===== src/rtl/freq_meter.sv =====
// freq_meter: measures a slow square wave against the system clock.
// Opens a gate of GATE_CYCLES clkin cycles and counts the rising edges of
// sig_in inside it. It also measures the distance, in clkin cycles, between
// the last two rising edges in that gate. Results are latched at the end of
// each completed gate.
// Ports:
//   clkin        system clock, all logic on the rising edge
//   resetn       asynchronous active-low reset
//   enable       level; high runs gates back-to-back, low idles
//   sig_in       asynchronous signal under test
//   count        rising edges seen in the last completed gate
//   period       clkin cycles between the last two edges of that gate
//   count_valid  one-cycle pulse when count/period/flags update
//   busy         high while a gate is open
//   overflow     edge or period counter saturated in the last gate
//   no_signal    no edges in the last gate
module freq_meter #(
  parameter int GATE_CYCLES = 27000000,
  parameter int CNT_W       = 32,
  parameter int SYNC_STAGES = 2
) (
  input  logic             clkin,
  input  logic             resetn,
  input  logic             enable,
  input  logic             sig_in,
  output logic [CNT_W-1:0] count,
  output logic [CNT_W-1:0] period,
  output logic             count_valid,
  output logic             busy,
  output logic             overflow,
  output logic             no_signal
);

  localparam int GW = $clog2(GATE_CYCLES);
  localparam logic [GW-1:0]    GATE_LAST = GW'(GATE_CYCLES - 1);
  localparam logic [CNT_W-1:0] CNT_MAX   = '1;

  typedef enum logic [1:0] {IDLE, GATE, REPORT} state_t;

  state_t state, state_nxt;

  logic [SYNC_STAGES-1:0] sync_pipe;
  logic                   hist;
  logic                   sync_q, rise;

  logic [GW-1:0]    gate_cnt;
  logic [CNT_W-1:0] edge_cnt, period_cnt, last_period;
  logic             seen_edge, ovf_int;
  logic             gate_on, report, gate_last;
  logic             edge_sat, per_sat;

  // Synchronizer and edge history run in every state, so a level that was
  // already high before the gate opens is never taken as an edge.
  always_ff @(posedge clkin or negedge resetn) begin
    if (!resetn) begin
      sync_pipe <= '0;
      hist      <= 1'b0;
    end else begin
      sync_pipe <= {sync_pipe[SYNC_STAGES-2:0], sig_in};
      hist      <= sync_q;
    end
  end

  assign sync_q = sync_pipe[SYNC_STAGES-1];
  assign rise   = sync_q & ~hist;

  // FSM state register
  always_ff @(posedge clkin or negedge resetn) begin
    if (!resetn) state <= IDLE;
    else         state <= state_nxt;
  end

  // FSM next state
  always_comb begin
    state_nxt = state;
    case (state)
      IDLE:    if (enable) state_nxt = GATE;
      GATE:    if (!enable)      state_nxt = IDLE;
               else if (gate_last) state_nxt = REPORT;
      REPORT:  state_nxt = enable ? GATE : IDLE;
      default: state_nxt = IDLE;
    endcase
  end

  // FSM decode
  always_comb begin
    gate_on = 1'b0;
    report  = 1'b0;
    case (state)
      GATE:    gate_on = 1'b1;
      REPORT:  report  = 1'b1;
      default: ;
    endcase
  end

  assign gate_last = (gate_cnt == GATE_LAST);
  assign edge_sat  = rise & (edge_cnt == CNT_MAX);
  // Covers both the idle-cycle increment and the +1 folded into last_period
  // on an edge: either way the true interval no longer fits.
  assign per_sat   = seen_edge & (period_cnt == CNT_MAX);

  // Gate datapath; everything is cleared whenever the gate is closed, so each
  // gate starts from zero regardless of how the previous one ended.
  always_ff @(posedge clkin or negedge resetn) begin
    if (!resetn) begin
      gate_cnt    <= '0;
      edge_cnt    <= '0;
      period_cnt  <= '0;
      last_period <= '0;
      seen_edge   <= 1'b0;
      ovf_int     <= 1'b0;
    end else if (gate_on) begin
      gate_cnt <= gate_cnt + GW'(1);
      if (rise) begin
        if (!edge_sat) edge_cnt <= edge_cnt + CNT_W'(1);
        if (seen_edge) last_period <= per_sat ? CNT_MAX : period_cnt + CNT_W'(1);
        seen_edge  <= 1'b1;
        period_cnt <= '0;
      end else if (seen_edge && !per_sat) begin
        period_cnt <= period_cnt + CNT_W'(1);
      end
      if (edge_sat || per_sat) ovf_int <= 1'b1;
    end else begin
      gate_cnt    <= '0;
      edge_cnt    <= '0;
      period_cnt  <= '0;
      last_period <= '0;
      seen_edge   <= 1'b0;
      ovf_int     <= 1'b0;
    end
  end

  // Registered outputs; results move only out of REPORT
  always_ff @(posedge clkin or negedge resetn) begin
    if (!resetn) begin
      count       <= '0;
      period      <= '0;
      overflow    <= 1'b0;
      no_signal   <= 1'b0;
      count_valid <= 1'b0;
      busy        <= 1'b0;
    end else begin
      count_valid <= report;
      busy        <= (state_nxt == GATE);
      if (report) begin
        count     <= edge_cnt;
        period    <= last_period;
        overflow  <= ovf_int;
        no_signal <= (edge_cnt == '0);
      end
    end
  end

endmodule


===== config.mk =====
export PLATFORM = asap7
export DESIGN_NAME = freq_meter
export DESIGN_NICKNAME = d
export VERILOG_FILES = /design/src/rtl/freq_meter.sv
export SDC_FILE = /design/constraint.sdc
export NUM_CORES = 1
export LEC_CHECK = 0
export ABC_AREA = 1
export BUFFER_PORTS_ARGS = -buffer_cell BUFx2_ASAP7_75t_R
export CAP_MARGIN = 20
export CELL_PAD_IN_SITES_DETAIL_PLACEMENT = 0
export CELL_PAD_IN_SITES_GLOBAL_PLACEMENT = 1
export CORE_AREA = 1 1 25.7 28.4
export CORNER = TC
export DETAILED_ROUTE_END_ITERATION = 12
export DIE_AREA = 0 0 26.7 29.4
export GPL_TIMING_DRIVEN = 0
export PLACE_DENSITY = 0.57
export SLEW_MARGIN = 0
export SYNTH_ARGS = -nofsm -noshare
export SYNTH_HDL_FRONTEND = slang
export SYNTH_SLANG_ARGS = --single-unit

===== constraint.sdc =====
# times in ps, capacitances in fF
create_clock -name clkin -period 360 [get_ports clkin]
set_input_delay 72 -clock clkin [delete_from_list [all_inputs] [get_ports clkin]]
set_output_delay 72 -clock clkin [all_outputs]
set_load 10 [all_outputs]

# ---- Word-level counts from Yosys, hierarchy flattened
# Index checks and enable logic that the tools add are counted.
dict set report word_totals {
  mem_count 0
  ram_bits 0
  mem_bits_ro 0
  latch_bits 0
  regBits 196
}
dict set report op_classes {
  n_reduce_logical 7
  div 0
  bitwise_logic 4
  n_eq_ne 11
  order_cmp 0
  muxes 22
  shift 0
  n_addsub 3
  n_mul 0
}
# operator n
set op_table {}
lappend op_table {{2-to-1 mux 32 bit} 10}
lappend op_table {{adder 32 x 1 -> 32 bit (second input constant)} 2}
lappend op_table {{== test 32 bit (second input constant)} 2}
lappend op_table {{logical NOT 32 bit} 1}
lappend op_table {{adder 25 x 1 -> 25 bit (second input constant)} 1}
lappend op_table {{== test 25 bit (second input constant)} 1}
lappend op_table {{2-to-1 mux 25 bit} 1}
lappend op_table {{2-to-1 mux 1 bit} 7}
lappend op_table {{2-to-1 mux 2 bit} 3}
lappend op_table {{inequality test 2 bit (second input constant)} 3}
lappend op_table {{one-hot mux 2 bit (3 select lines)} 1}
lappend op_table {{== test 2 x 1 -> 1 bit (second input constant)} 2}
lappend op_table {{AND reduction 2 bit} 2}
lappend op_table {{AND 1 bit} 3}
lappend op_table {{inequality test 3 x 2 -> 1 bit (second input constant)} 1}
lappend op_table {{== test 2 bit (second input constant)} 1}
lappend op_table {{logical NOT 2 bit} 1}
lappend op_table {{inequality test 2 x 1 -> 1 bit (second input constant)} 1}
lappend op_table {{logical AND 1 bit} 1}
lappend op_table {{logical NOT 1 bit} 1}
lappend op_table {{logical OR 1 bit} 1}
lappend op_table {{NOT 1 bit} 1}

# ---- Longest topological paths before layout
# Gate-level depths: netlist (run 1).
dict set report logic_depth {
  word_depth 7
  mapped_depth 10
  depth_no_buf 9
}

# ---- Worst setup path before layout (run 1)
# Ideal clock, no wire load.
dict set report synth_timing {
  kind {register to register}
  start {register state[0]}
  end {register last_period[29]}
  path_stages_with_launch 10
  t_arrival_ps 332.0
  path_slack_ps -0.3
  n_path_buf 1
  period_less_slack_ps 360.3
  required_time_ps 331.7
  setup_time_ps 28.3
  cell_sequence {DFFASRHQNx1 INVx2 AND2x2 INVx2 NOR2x1 AO21x1 INVx1 BUFx2 OR2x2 OAI21x1}
}
dict set report synth_via {
  elab_chain_cells 4
  elab_cells_between_ends 6
  classes_between {3 x eq/ne; 2 x mux; 1 x reduce/logical}
}
# element line_no
set synth_rtl {}
lappend synth_rtl {{start: declaration} 40} ;# state_t state, state_nxt;
lappend synth_rtl {{start signal: assignment} 70} ;# else state <= state_nxt;
lappend synth_rtl {{== test 2 x 1 -> 1 bit (*)} 89} ;# case (state)
lappend synth_rtl {{2-to-1 mux 1 bit (*)} 89}
lappend synth_rtl {{inequality test 2 bit (no line)} n/a}
lappend synth_rtl {{AND reduction 2 bit (no line)} n/a}
lappend synth_rtl {{end signal: assignment} 116} ;# if (seen_edge) last_period <= per_sat ? CNT_MAX : period_cnt + CNT_W'(1);
lappend synth_rtl {{end: declaration} 47} ;# logic [CNT_W-1:0] edge_cnt, period_cnt, last_period;
# Mark *: on every way between the ends. The rest lies on a longest branch, timed or not.
# A chain may end at the register's enable or synchronous reset.

# ---- Worst setup path in the final report (run 1)
dict set report layout_timing {
  start {register period_cnt[16]}
  end {register last_period[20]}
}
dict set report layout_via {
  elab_chain_cells 6
  elab_cells_between_ends 7
  classes_between {1 x add/sub; 1 x eq/ne; 4 x mux; 1 x bitwise}
}
# element line_no
set layout_rtl {}
lappend layout_rtl {{start: declaration} 47}
lappend layout_rtl {{start signal: assignment} 120} ;# period_cnt <= period_cnt + CNT_W'(1);
lappend layout_rtl {{branches (longest 2 deep; another with adder 32 x 1 -> 32 bit)} n/a}
lappend layout_rtl {{2-to-1 mux 32 bit (*) (2 in series)} 116}
lappend layout_rtl {{2-to-1 mux 32 bit (*)} 114} ;# if (rise) begin
lappend layout_rtl {{2-to-1 mux 32 bit (*)} 112} ;# end else if (gate_on) begin
# Mark *: on every way between the ends. The select of a mux whose other input is x is not followed.

==> results of run 1 <==
==> how the worst max path moves through the flow <==
stage	end	slack, ps	cells after the start
floorplan	edge_cnt[1]$_DFFE_PN0P_	7	9
global placement	gate_cnt[7]$_DFF_PN0_	-98	1
detailed placement	edge_cnt[7]$_DFFE_PN0P_	-47	9
CTS	edge_cnt[25]$_DFFE_PN0P_	5	8
global route	last_period[17]$_DFFE_PN0P_	0.7	8
finish	last_period[20]$_DFFE_PN0P_	19	8
==> placed cells by master (no fill, tap or decap), types with 2 or more instances in the layout <==
| master | count |
|---|---|
| AND2x2 | 23 |
| AND3x1 | 38 |
| AND4x1 | 9 |
| AO21x1 | 78 |
| AOI21x1 | 36 |
| BUFx10 | 2 |
| BUFx12f | 2 |
| BUFx16f | 16 |
| BUFx2 | 109 |
| BUFx24 | 2 |
| BUFx3 | 17 |
| BUFx4f | 2 |
| BUFx6f | 4 |
| CKINVDCx5p33 | 2 |
| CKINVDCx8 | 2 |
| DFFASRHQNx1 | 195 |
| INVx1 | 158 |
| INVx2 | 3 |
| INVx4 | 2 |
| INVx6 | 5 |
| NAND2x1 | 139 |
| NAND2x2 | 17 |
| NAND3x1 | 13 |
| NOR2x1 | 224 |
| NOR2x2 | 8 |
| NOR3x1 | 10 |
| OA21x2 | 13 |
| OAI21x1 | 103 |
| OAI22x1 | 26 |
| OR2x2 | 31 |
| OR3x1 | 6 |
| OR4x1 | 6 |
| TIEHIx1 | 195 |
| XNOR2x2 | 4 |
| XOR2x2 | 22 |
==> layout make-up <==
class,count,area (sq um)
Tie cell,195,8.53
Inverter,162,7.20
Clock buffer,19,5.72
Clock inverter,13,2.73
Buffer,44,3.86
Tap cell,202,5.89
Sequential cell,195,73.9
Fill cell,3113,474
Multi-Input combinational cell,806,81.5
Timing Repair Buffer,92,7.79
==> logic make-up (layout without fill, tap and decap cells) <==
family | count (synthesis) | count (layout) | synth area share
XOR/XNOR | 26 | 26 | 0.0251
other | 1 | 195 | 0.000263
flip-flops | 195 | 195 | 0.445
AO/OA/AOI/OAI | 256 | 256 | 0.169
buffers and inverters | 206 | 330 | 0.0661
AND/OR/NAND/NOR | 524 | 524 | 0.294
==> metal layers <==
layer / GRT usage / routed length [um]
M3: 0.132 / 2040
M6: 0 / 0
M4: 0.0170 / 176
M7: 0 / 0
M5: 0.0126 / 65
M2: 0.133 / 1530
==> stage by stage <==
step	TNS [ps]	cell area, sq um	instances	utilization
floorplan	0	175	1402	-
global placement	-18215	186	1675	0.277
detailed placement	-1539	187	1677	0.278
CTS	0	196	1715	0.292
global route	0	197	1728	0.294
finish	0	197	1728	0.294
==> sequential cells by signal, summed over array words and instances (netlist names), 2 cells and up <==
name	cells
state	2
edge_cnt	32
sync_pipe	2
last_period	32
period	32
period_cnt	32
gate_cnt	25
count	32
==> power groups by stage <==
stage               Combinational [W]  Sequential [W]  Clock [W]
floorplan                   0.0000551        0.000366          0
global placement            0.0000770        0.000367          0
detailed placement          0.0000805        0.000366          0
CTS                         0.0000827        0.000358   0.000687
global route                0.0000930        0.000357   0.000707
finish                      0.0000868        0.000357   0.000673
==> repair_timing <==
action | in CTS | in global routing
resized for setup | 5 | 3
hold endpoints to repair | 46 | 2
setup buffers | 4 | 11
endpoints found under the setup margin | 84 | 26
hold buffers | 2 | 2
pin swaps | 3 | 1
==> worst max-delay path, delay by kind of cell, from the launching register on <==
kind                   cells  cell delay (ps)
DFF                        1               79
and+or+nand+nor            5              153
AOI/OAI and AO/OA          2               39
buffers and inverters      1               56
==> impl_results.rst, run 1 <==
.. list-table::
   :header-rows: 1

   * - Metric
     - Value
   * - Result of the run
     - completed
   * - Most frequently used cell type in the post-synthesis netlist
     - NOR2x1
   * - #FFs+latches synth
     - slightly below 200
   * - Overall via count from detail_route
     - approximately 11000
   * - Slew at the pin closest to its max-slew limit
     - 156 ps
   * - Longest individual stage delay on the worst path
     - between 70 and 80 ps
   * - H-tree Lvls
     - 4
   * - Synthesized instance count
     - 1208
   * - Worst hold path startpoint
     - enable
   * - Mean cell area of the mapped netlist
     - 0.138 sq um
   * - Antenna Violating Nets Remaining
     - 0
   * - Max Fclk
     - 2930 MHz
   * - Hold Path Sink
     - state[0]$_DFF_PN0_
   * - Number of hold-slack violations in the final timing report
     - 0
   * - Violation count after the first detailed-route iteration
     - approximately 170
   * - Combinational power share
     - 0.078
   * - Detailed Routing Iterations Pass 1
     - 3
   * - Worst-case clock skew
     - about 8.4 ps
   * - Die height
     - a little under 30 um
   * - Detailed Place HPWL
     - approximately 2900 um
   * - Fin nets
     - about 1500
   * - Hold slack
     - 8.09 ps
   * - Overall die width
     - approximately 27 um
   * - Library cell occupying the most area in the post-synthesis netlist
     - DFFASRHQNx1
   * - Portion of the post-synthesis area used by sequential elements
     - 0.445
   * - Number of input and output port buffers inserted
     - roughly 70
   * - Sw Ratio
     - 0.337
   * - Initial Util
     - 0.247
   * - Global routing usage summed across all routing layers
     - 0.0608
   * - Insertion delay of the later-clocked pin in the worst-skew pair
     - 85 ps
   * - Slowest library cell on the worst path
     - DFFASRHQNx1
   * - Leakage power figure
     - approximately 140 nW
   * - Number of clock sinks
     - about 200
   * - Distinct cell type count after synthesis
     - 28
   * - Final Setup Violations
     - 0
   * - Maximum number of pins on one net before global-route repair
     - 75
   * - Die Footprint
     - around 780 sq um
   * - Routed via count divided by cell count
     - roughly 6.4
   * - Core Area
     - about 670 sq um
   * - Post-route worst setup slack
     - roughly 19 ps
   * - Fraction of layout instances using a drive strength above 1
     - 0.190
   * - Number of primary I/O pins
     - 72
   * - Type of element launching the critical path
     - flip-flop
   * - Yosys warnings
     - 1
   * - Global-route congestion overflow total
     - 0
   * - Worst ir drop on vdd
     - roughly 3.8 mV
   * - Sequential share of power
     - 0.320
   * - Routed wire length
     - 3820 um
   * - Final count of pins violating max slew
     - 0
   * - Worst setup slack after placement
     - -47.1 ps
   * - Endpoint type of the worst setup path
     - flip-flop
   * - R2R Path End
     - last_period[20]$_DFFE_PN0P_
   * - Int Pwr
     - roughly 0.00074 W
   * - Unrepaired setup endpoints after global routing
     - no
   * - Crit path launch
     - period_cnt[16]$_DFFE_PN0P_
   * - Final critical path time including I/O delays and setup
     - 341 ps
   * - Final worst path period share
     - 0.948
   * - Arrival time of data at the critical path endpoint
     - between 400 and 500 ps
   * - Net switching power figure
     - 0.000376 W
   * - Critical path type
     - flip-flop to flip-flop
   * - CTS tree
     - done
   * - Reg2reg start
     - period_cnt[16]$_DFFE_PN0P_
   * - Weighted congestion at the end of routability-driven global placement
     - 0.546
   * - Total clock buffers created by CTS
     - 17
   * - Pwr dens
     - between 5000 and 6000 mW/mm^2
   * - Clock tree buffer depth
     - 2
   * - Cell area after synthesis
     - ~170 sq um
   * - Leading cell types by total area after synthesis
     - DFFASRHQNx1 (44%), NOR2x1 (12%), NAND2x1 (7.4%)
   * - Antenna diode instance count
     - 0
   * - Via count of the first global-routing pass
     - about 10000
   * - Cell type with the highest occurrence count on the critical path
     - NOR2x1
   * - Worst slew margin
     - 0.512
   * - Average wire per standard cell
     - around 2.2 um
   * - Class of the most critical hold timing path
     - input pin to flip-flop
   * - Fraction of synthesized cell area taken by the top area cell type
     - 0.445
   * - Root buffer cell
     - BUFx8
   * - Overall power consumption
     - between 0.001 and 0.0015 W
   * - Cell-by-cell listing of the critical path
     - NOR2x1 > NAND2x1 > NOR2x1 > NAND2x2 > NOR3x1 > BUFx2 > AOI21x1 > OAI21x1
   * - Clock input transition at the sequential cells of the worst setup and hold paths
     - about 16 ps
   * - Leading cell types by count after synthesis
     - NOR2x1 (227), DFFASRHQNx1 (195), INVx1 (159), NAND2x1 (141), OAI21x1 (103)
   * - Wire length of the first global-routing pass
     - 5860 um
   * - Worst Hold Depth
     - 3
   * - Number of cell instances on the worst register-to-register path
     - 8
   * - Relative contribution of the clock network to total power
     - 0.603
   * - Synthesis-to-layout area growth
     - 18.6%
   * - Async set-or-reset flop fraction in the synthesized netlist
     - 1.00
   * - Remaining design rule violation count
     - 0
   * - Worst EP required
     - 433 ps
   * - Maximum fanout along the worst path
     - 10
   * - Setup slack of the worst register-to-register path
     - 19 ps
   * - Max cap viols
     - 0
   * - Most instantiated flip-flop cell in the synthesis netlist
     - DFFASRHQNx1
   * - Cell row count
     - between 100 and 150
(Power assumes the default switching activity.)
==> run 2, diff against run 1 <==
--- a/config.mk
+++ b/config.mk
@@ -10,12 +10,12 @@
 export CAP_MARGIN = 20
 export CELL_PAD_IN_SITES_DETAIL_PLACEMENT = 0
 export CELL_PAD_IN_SITES_GLOBAL_PLACEMENT = 1
-export CORE_AREA = 1 1 25.7 28.4
+export CORE_AREA = 1 1 26.9 27.1
 export CORNER = TC
 export DETAILED_ROUTE_END_ITERATION = 12
-export DIE_AREA = 0 0 26.7 29.4
+export DIE_AREA = 0 0 27.9 28.1
 export GPL_TIMING_DRIVEN = 0
-export PLACE_DENSITY = 0.57
+export PLACE_DENSITY = 0.58
 export SLEW_MARGIN = 0
 export SYNTH_ARGS = -nofsm -noshare
 export SYNTH_HDL_FRONTEND = slang
==> impl_results.rst, run 2 (synthesized netlist as in run 1, its figures left out) <==
.. list-table::
   :header-rows: 1

   * - Metric
     - Value
   * - Violation count after the first detailed-route iteration
     - 192 (+12%)
   * - Endpoint type of the worst setup path
     - flip-flop
   * - Total clock buffers created by CTS
     - 17 (unchanged)
   * - Die height
     - 28.1 um (-4.4%)
   * - Setup slack of the worst register-to-register path
     - 8 ps (-11 ps)
   * - Leakage power figure
     - 144 nW (about the same)
   * - Weighted congestion at the end of routability-driven global placement
     - 0.552 (+1.2%)
   * - Hold slack
     - 3.47 ps (-4.62 ps)
   * - Routed wire length
     - 3750 um (-1.9%)
   * - R2R Path End
     - period_cnt[20]$_DFFE_PN0P_
   * - Remaining design rule violation count
     - 0 (unchanged)
   * - Via count of the first global-routing pass
     - 10273 (-0.57%)
   * - Number of cell instances on the worst register-to-register path
     - 9 (+1)
   * - Result of the run
     - completed
   * - Number of clock sinks
     - 195 (unchanged)
   * - Arrival time of data at the critical path endpoint
     - 411 ps (-3 ps)
   * - Core Area
     - 670 sq um (-0.16%)
   * - Fin nets
     - 1512 (-0.33%)
   * - Unrepaired setup endpoints after global routing
     - no
   * - Critical path type
     - flip-flop to flip-flop
   * - Clock input transition at the sequential cells of the worst setup and hold paths
     - 16 ps (about the same)
   * - Overall via count from detail_route
     - 11049 (+0.62%)
   * - Final Setup Violations
     - 0 (unchanged)
   * - Max cap viols
     - 0 (unchanged)
   * - Wire length of the first global-routing pass
     - 5770 um (-1.5%)
   * - Clock tree buffer depth
     - 2 (unchanged)
   * - Max Fclk
     - 2840 MHz (-3.0%)
   * - H-tree Lvls
     - 4 (unchanged)
   * - Fraction of layout instances using a drive strength above 1
     - 0.187 (-0.00266)
   * - Worst ir drop on vdd
     - 3.93 mV (+3.1%)
   * - Detailed Routing Iterations Pass 1
     - 3 (unchanged)
   * - Final count of pins violating max slew
     - 0 (unchanged)
   * - Reg2reg start
     - period_cnt[1]$_DFFE_PN0P_
   * - Initial Util
     - 0.248 (+0.000387)
   * - Global routing usage summed across all routing layers
     - 0.0594 (-0.00140)
   * - Post-route worst setup slack
     - 7.99 ps (-10.6 ps)
   * - Number of primary I/O pins
     - 72 (unchanged)
   * - Antenna diode instance count
     - 0 (unchanged)
   * - Final worst path period share
     - 0.978 (+0.0295)
   * - Synthesis-to-layout area growth
     - 19.4%
   * - Final critical path time including I/O delays and setup
     - 352 ps (+10.6 ps)
   * - Routed via count divided by cell count
     - 6.27 (-1.3%)
   * - Overall die width
     - 27.9 um (+4.5%)
   * - Cell row count
     - 96 (-5.0%)
   * - Die Footprint
     - 784 sq um (-0.13%)
   * - Number of input and output port buffers inserted
     - 71 (unchanged)
   * - Maximum number of pins on one net before global-route repair
     - 56 (-25%)
   * - Pwr dens
     - 5570 mW/mm^2 (-1.8%)
   * - CTS tree
     - done
   * - Post-placement cell area
     - 188 sq um (+0.84%)
   * - Worst-case clock skew
     - 8.19 ps (-0.195 ps)
   * - Leading cell type in the layout, fill and taps excluded
     - NOR2x1
   * - Number of hold-slack violations in the final timing report
     - 0 (unchanged)
   * - Worst EP required
     - 419 ps (-13 ps)
   * - Finished Cell Area
     - 198 sq um (+0.64%)
   * - Detailed Place HPWL
     - 2840 um (-2.3%)
   * - Root buffer cell
     - BUFx8
   * - Antenna Violating Nets Remaining
     - 0 (unchanged)
   * - Type of element launching the critical path
     - flip-flop
   * - Worst slew margin
     - 0.564 (+0.0523)
   * - Maximum fanout along the worst path
     - 10 (unchanged)
   * - Insertion delay of the later-clocked pin in the worst-skew pair
     - 85 ps (about the same)
   * - Class of the most critical hold timing path
     - input pin to asynchronous set/reset pin
   * - Worst setup slack after placement
     - -49.6 ps (-2.52 ps)
   * - Slew at the pin closest to its max-slew limit
     - 139 ps (-16.7 ps)
   * - Most used cells in the layout excluding fill and tap cells
     - NOR2x1 (224), DFFASRHQNx1 (195), TIEHIx1 (195)
   * - Global-route congestion overflow total
     - 0 (unchanged)
   * - Average wire per standard cell
     - 2.13 um (-3.8%)
run 2: cell types whose count changed in the layout (fill, tap and decap cells not counted), sizes merged:
cell / before / now
BUF: 155 / 148
CKINVDC: 6 / 8
run 2: where the power goes:
part	internal (W)	leakage, nW	switching (W)
clock network	0.000348	10.9	0.000314
registers	0.000354	27.6	0.00000306
logic	0.0000207	106	0.0000646
run 2: metal layers:
metal | routed length [um] | vias to the layer above | global-route usage
M1 | - | 4212 | -
M2 | 1690 | 6426 | 0.147
M3 | 1770 | 350 | 0.113
M4 | 215 | 61 | 0.0180
M5 | 68 | 0 | 0.0140
M6 | 0 | 0 | 0
M7 | 0 | - | 0
run 2: metrics by stage:
step	power [W]	util	cells	TNS [ps]
5_1_grt	0.00115	0.296	1762	0
4_1_cts	0.00112	0.295	1755	0
2_1_floorplan	0.000421	-	1402	0
6_report	0.00110	0.296	1762	0
3_5_place_dp	0.000448	0.281	1717	-1789
3_3_place_gp	0.000443	0.279	1714	-18805
run 2: layout make-up:
cell class | count | area [sq um]
clock buffers | 17 | 5.31
tie cells | 195 | 8.53
clock inverters | 15 | 3.35
flip-flops and latches | 195 | 73.9
multi-input cells | 806 | 81.5
plain buffers | 44 | 3.82
repair buffers | 87 | 7.73
inverters | 162 | 7.20
well taps | 241 | 7.03
fillers | 3182 | 472
run 2: timing repair:
action / in CTS / in global routing
resized for setup: 4 / 3
pin swaps: 4 / 1
setup buffers: 4 / 7
hold buffers: 2 / 0
hold endpoints to repair: 44 / 0
endpoints found under the setup margin: 76 / 44
run 2: worst max-delay path: stages, from the launching register on:
cell,delay (ps)
DFFASRHQNx1,76
NOR2x2,29
NAND2x2,32
NOR2x2,30
NAND2x2,31
OAI21x1,29
NOR2x2,31
INVx6,20
BUFx12f,25
OAI22x1,13
run 2: worst max-delay path by stage:
stage / from / end / cells past startpoint
after floorplan: edge_cnt[1]$_DFFE_PN0P_ / edge_cnt[1]$_DFFE_PN0P_ / 9
after global placement: resetn / count[18]$_DFFE_PN0P_ / 1
after detailed placement: edge_cnt[0]$_DFFE_PN0P_ / edge_cnt[6]$_DFFE_PN0P_ / 9
after CTS: period_cnt[1]$_DFFE_PN0P_ / last_period[25]$_DFFE_PN0P_ / 8
after global routing: edge_cnt[6]$_DFFE_PN0P_ / edge_cnt[1]$_DFFE_PN0P_ / 10
final: period_cnt[1]$_DFFE_PN0P_ / period_cnt[20]$_DFFE_PN0P_ / 9
==> run 3, diff against run 2 <==
--- a/config.mk
+++ b/config.mk
@@ -10,12 +10,12 @@
 export CAP_MARGIN = 20
 export CELL_PAD_IN_SITES_DETAIL_PLACEMENT = 0
 export CELL_PAD_IN_SITES_GLOBAL_PLACEMENT = 1
-export CORE_AREA = 1 1 26.9 27.1
+export CORE_AREA = 1 1 22.9 23.1
 export CORNER = TC
 export DETAILED_ROUTE_END_ITERATION = 12
-export DIE_AREA = 0 0 27.9 28.1
+export DIE_AREA = 0 0 23.9 24.1
 export GPL_TIMING_DRIVEN = 0
-export PLACE_DENSITY = 0.58
+export PLACE_DENSITY = 0.72
 export SLEW_MARGIN = 0
 export SYNTH_ARGS = -nofsm -noshare
 export SYNTH_HDL_FRONTEND = slang
==> impl_results.rst, run 3 (synthesized netlist as in run 1, its figures left out) <==
.. list-table::
   :header-rows: 1

   * - Metric
     - Value
   * - Result of the run
     - completed
   * - Global routing usage summed across all routing layers
     - 0.0748 (+0.0153)
   * - Cell row count
     - 81 (-16%)
   * - Worst slew margin
     - 0.472 (-0.0926)
   * - Endpoint type of the worst setup path
     - flip-flop
   * - Overall via count from detail_route
     - 10859 (-1.7%)
   * - Int Pwr
     - 0.000757 W (+4.7%)
   * - Final critical path time including I/O delays and setup
     - 346 ps (-6.03 ps)
   * - Routed wire length
     - 3420 um (-8.6%)
   * - Longest individual stage delay on the worst path
     - 80 ps (+4 ps)
   * - Unrepaired setup endpoints after global routing
     - no
   * - Overall power consumption
     - 0.00109 W (-1.0%)
   * - Arrival time of data at the critical path endpoint
     - 404 ps (-7 ps)
   * - Net switching power figure
     - 0.000336 W (-12%)
   * - Slowest library cell on the worst path
     - DFFASRHQNx1
   * - Pwr dens
     - 5630 mW/mm^2 (+1.1%)
   * - Antenna diode instance count
     - 0 (unchanged)
   * - Cell-by-cell listing of the critical path
     - NOR2x1 > NAND2x1 > NOR2x1 > NAND2x2 > OAI21x1 > NAND2x2 > BUFx3 > OAI22x1
   * - CTS tree
     - done
   * - Worst EP required
     - 418 ps (about the same)
   * - Clock tree buffer depth
     - 2 (unchanged)
   * - Max Fclk
     - 2890 MHz (+1.7%)
   * - Leakage power figure
     - 143 nW (-1.0%)
   * - Filler Cell Count
     - 2427 (-24%)
   * - Worst ir drop on vdd
     - 4.53 mV (+15%)
   * - Number of buffers and inverters on the critical path
     - 1 (-1)
   * - H-tree Lvls
     - 4 (unchanged)
   * - Total clock buffers created by CTS
     - 17 (unchanged)
   * - Routed via count divided by cell count
     - 6.47 (+3.1%)
   * - Final count of pins violating max slew
     - 0 (unchanged)
   * - Die Footprint
     - 576 sq um (-27%)
   * - Detailed Routing Iterations Pass 1
     - 4 (+1)
   * - Number of input and output port buffers inserted
     - 71 (unchanged)
   * - Wire length of the first global-routing pass
     - 5410 um (-6.4%)
   * - Root buffer cell
     - BUFx8
   * - Synthesis-to-layout area growth
     - 17.0%
   * - Global-route congestion overflow total
     - 0 (unchanged)
   * - Number of cell instances on the worst register-to-register path
     - 8 (-1)
   * - Most used cells in the layout excluding fill and tap cells
     - NOR2x1 (224), DFFASRHQNx1 (195), TIEHIx1 (195)
   * - Slew at the pin closest to its max-slew limit
     - 169 ps (+29.6 ps)
   * - Count of placed standard cells in the final layout, fillers left out
     - 1679 (-4.7%)
   * - Max cap viols
     - 0 (unchanged)
   * - Sequential share of power
     - 0.328 (+0.004)
   * - Final Setup Violations
     - 0 (unchanged)
   * - Weighted congestion at the end of routability-driven global placement
     - 0.603 (+9.2%)
   * - Die height
     - 24.1 um (-14%)
   * - Setup slack of the worst register-to-register path
     - 14 ps (+6 ps)
   * - Number of hold-slack violations in the final timing report
     - 0 (unchanged)
   * - Number of clock sinks
     - 195 (unchanged)
   * - Type of element launching the critical path
     - flip-flop
   * - Violation count after the first detailed-route iteration
     - 159 (-17%)
   * - Core Area
     - 478 sq um (-29%)
   * - Relative contribution of the clock network to total power
     - 0.596 (-0.003)
   * - Average wire per standard cell
     - 2.04 um (-4.1%)
   * - Antenna Violating Nets Remaining
     - 0 (unchanged)
   * - Leading cell type in the layout, fill and taps excluded
     - NOR2x1
   * - Worst-case clock skew
     - 10.5 ps (+2.28 ps)
   * - Sw Ratio
     - 0.308 (-0.0376)
   * - Post-placement cell area
     - 186 sq um (-1.5%)
   * - Levels on crit path
     - 8 (-1)
   * - Critical path type
     - flip-flop to flip-flop
   * - Maximum fanout along the worst path
     - 10 (unchanged)
   * - Overall die width
     - 23.9 um (-14%)
   * - Insertion delay of the later-clocked pin in the worst-skew pair
     - 86 ps (about the same)
   * - Number of primary I/O pins
     - 72 (unchanged)
   * - Placed Cells incl. Taps
     - 1637 (-4.7%)
   * - Combinational power share
     - 0.076 (about the same)
   * - Via count of the first global-routing pass
     - 10117 (-1.5%)
   * - Fin nets
     - 1508 (-0.26%)
   * - Class of the most critical hold timing path
     - input pin to asynchronous set/reset pin
   * - Finished Cell Area
     - 194 sq um (-2.1%)
   * - Initial Util
     - 0.347 (+0.0996)
   * - Fraction of layout instances using a drive strength above 1
     - 0.185 (-0.00214)
   * - Maximum number of pins on one net before global-route repair
     - 76 (+36%)
   * - Kind of cell with the highest combined delay on the critical path
     - simple AND/OR/NAND/NOR gates
   * - Detailed Place HPWL
     - 2630 um (-7.3%)
   * - Clock input transition at the sequential cells of the worst setup and hold paths
     - 15 ps (about the same)
   * - Remaining design rule violation count
     - 0 (unchanged)
   * - Final worst path period share
     - 0.961 (-0.0167)
-- run 3: changes by cell type in the layout (fill, tap and decap cells not counted), sizes merged --
| cell | previous run | this run |
|---|---|---|
| INV | 169 | 168 |
| CKINVDC | 8 | 2 |
| BUF | 148 | 151 |
-- run 3: layout make-up --
type | instances | area, sq um | share of cell area
plain buffers | 44 | 3.85 | 0.0198
tie cells | 195 | 8.53 | 0.0439
multi-input cells | 806 | 81.5 | 0.419
repair buffers | 83 | 7.03 | 0.0362
clock buffers | 24 | 6.39 | 0.0329
flip-flops and latches | 195 | 73.9 | 0.380
inverters | 162 | 7.20 | 0.0371
clock inverters | 8 | 1.18 | 0.00608
well taps | 162 | 4.72 | 0.0243
-- run 3: routing by layer --
metal  vias to the layer above  GRT usage  wire length (um)
M2                        6201      0.172              1370
M3                         380      0.154              1770
M6                           0          0                 0
M7                           -          0                 0
M4                          74     0.0204               194
M5                           0     0.0196                82
M1                        4204          -                 -
-- run 3: path summary, 6_finish.rpt --
path | from | to
worst min register to register | sync_pipe[0]$_DFF_PN0_ | sync_pipe[1]$_DFF_PN0_
max in group asynchronous | resetn | gate_cnt[7]$_DFF_PN0_
worst max register to register | period_cnt[16]$_DFFE_PN0P_ | period_cnt[22]$_DFFE_PN0P_
worst min-delay path | resetn | count[20]$_DFFE_PN0P_
min in group clkin | enable | state[0]$_DFF_PN0_
worst max-delay path | period_cnt[16]$_DFFE_PN0P_ | period_cnt[22]$_DFFE_PN0P_
-- run 3: power groups by stage --
| stage | combinational, W | clock [W] | sequential (W) |
|---|---|---|---|
| 2_1_floorplan | 0.0000551 | 0 | 0.000366 |
| 3_3_place_gp | 0.0000756 | 0 | 0.000367 |
| 3_5_place_dp | 0.0000790 | 0 | 0.000367 |
| 4_1_cts | 0.0000803 | 0.000663 | 0.000359 |
| 5_1_grt | 0.0000887 | 0.000684 | 0.000358 |
| 6_report | 0.0000828 | 0.000652 | 0.000358 |
-- run 3: metrics by stage --
stage	hold WS [ps]	worst slack, ps	util	TNS, ps
4_1_cts	3.03	0.486	0.405	0
6_report	7.24	14.0	0.406	0
3_5_place_dp	47.3	-42.9	0.388	-1346
3_3_place_gp	47.8	-92.1	0.386	-16775
5_1_grt	3.05	0.241	0.406	0
2_1_floorplan	46.6	7.48	-	0
-- run 3: worst reg2reg max path: stages (launching register included) --
cell         delay, ps
DFFASRHQNx1         80
NOR2x1              31
NAND2x1             19
NOR2x1              31
NAND2x2             19
OAI21x1             33
NAND2x2             36
BUFx3               47
OAI22x1             23
-- run 3: what timing repair did --
| item | in CTS | in global routing |
|---|---|---|
| endpoints found under the hold margin | 49 | 0 |
| resized for setup | 3 | 4 |
| hold buffers | 2 | 0 |
| setup buffers | 2 | 6 |
| endpoints found under the setup margin | 61 | 30 |
| pin swaps | 3 | 1 |
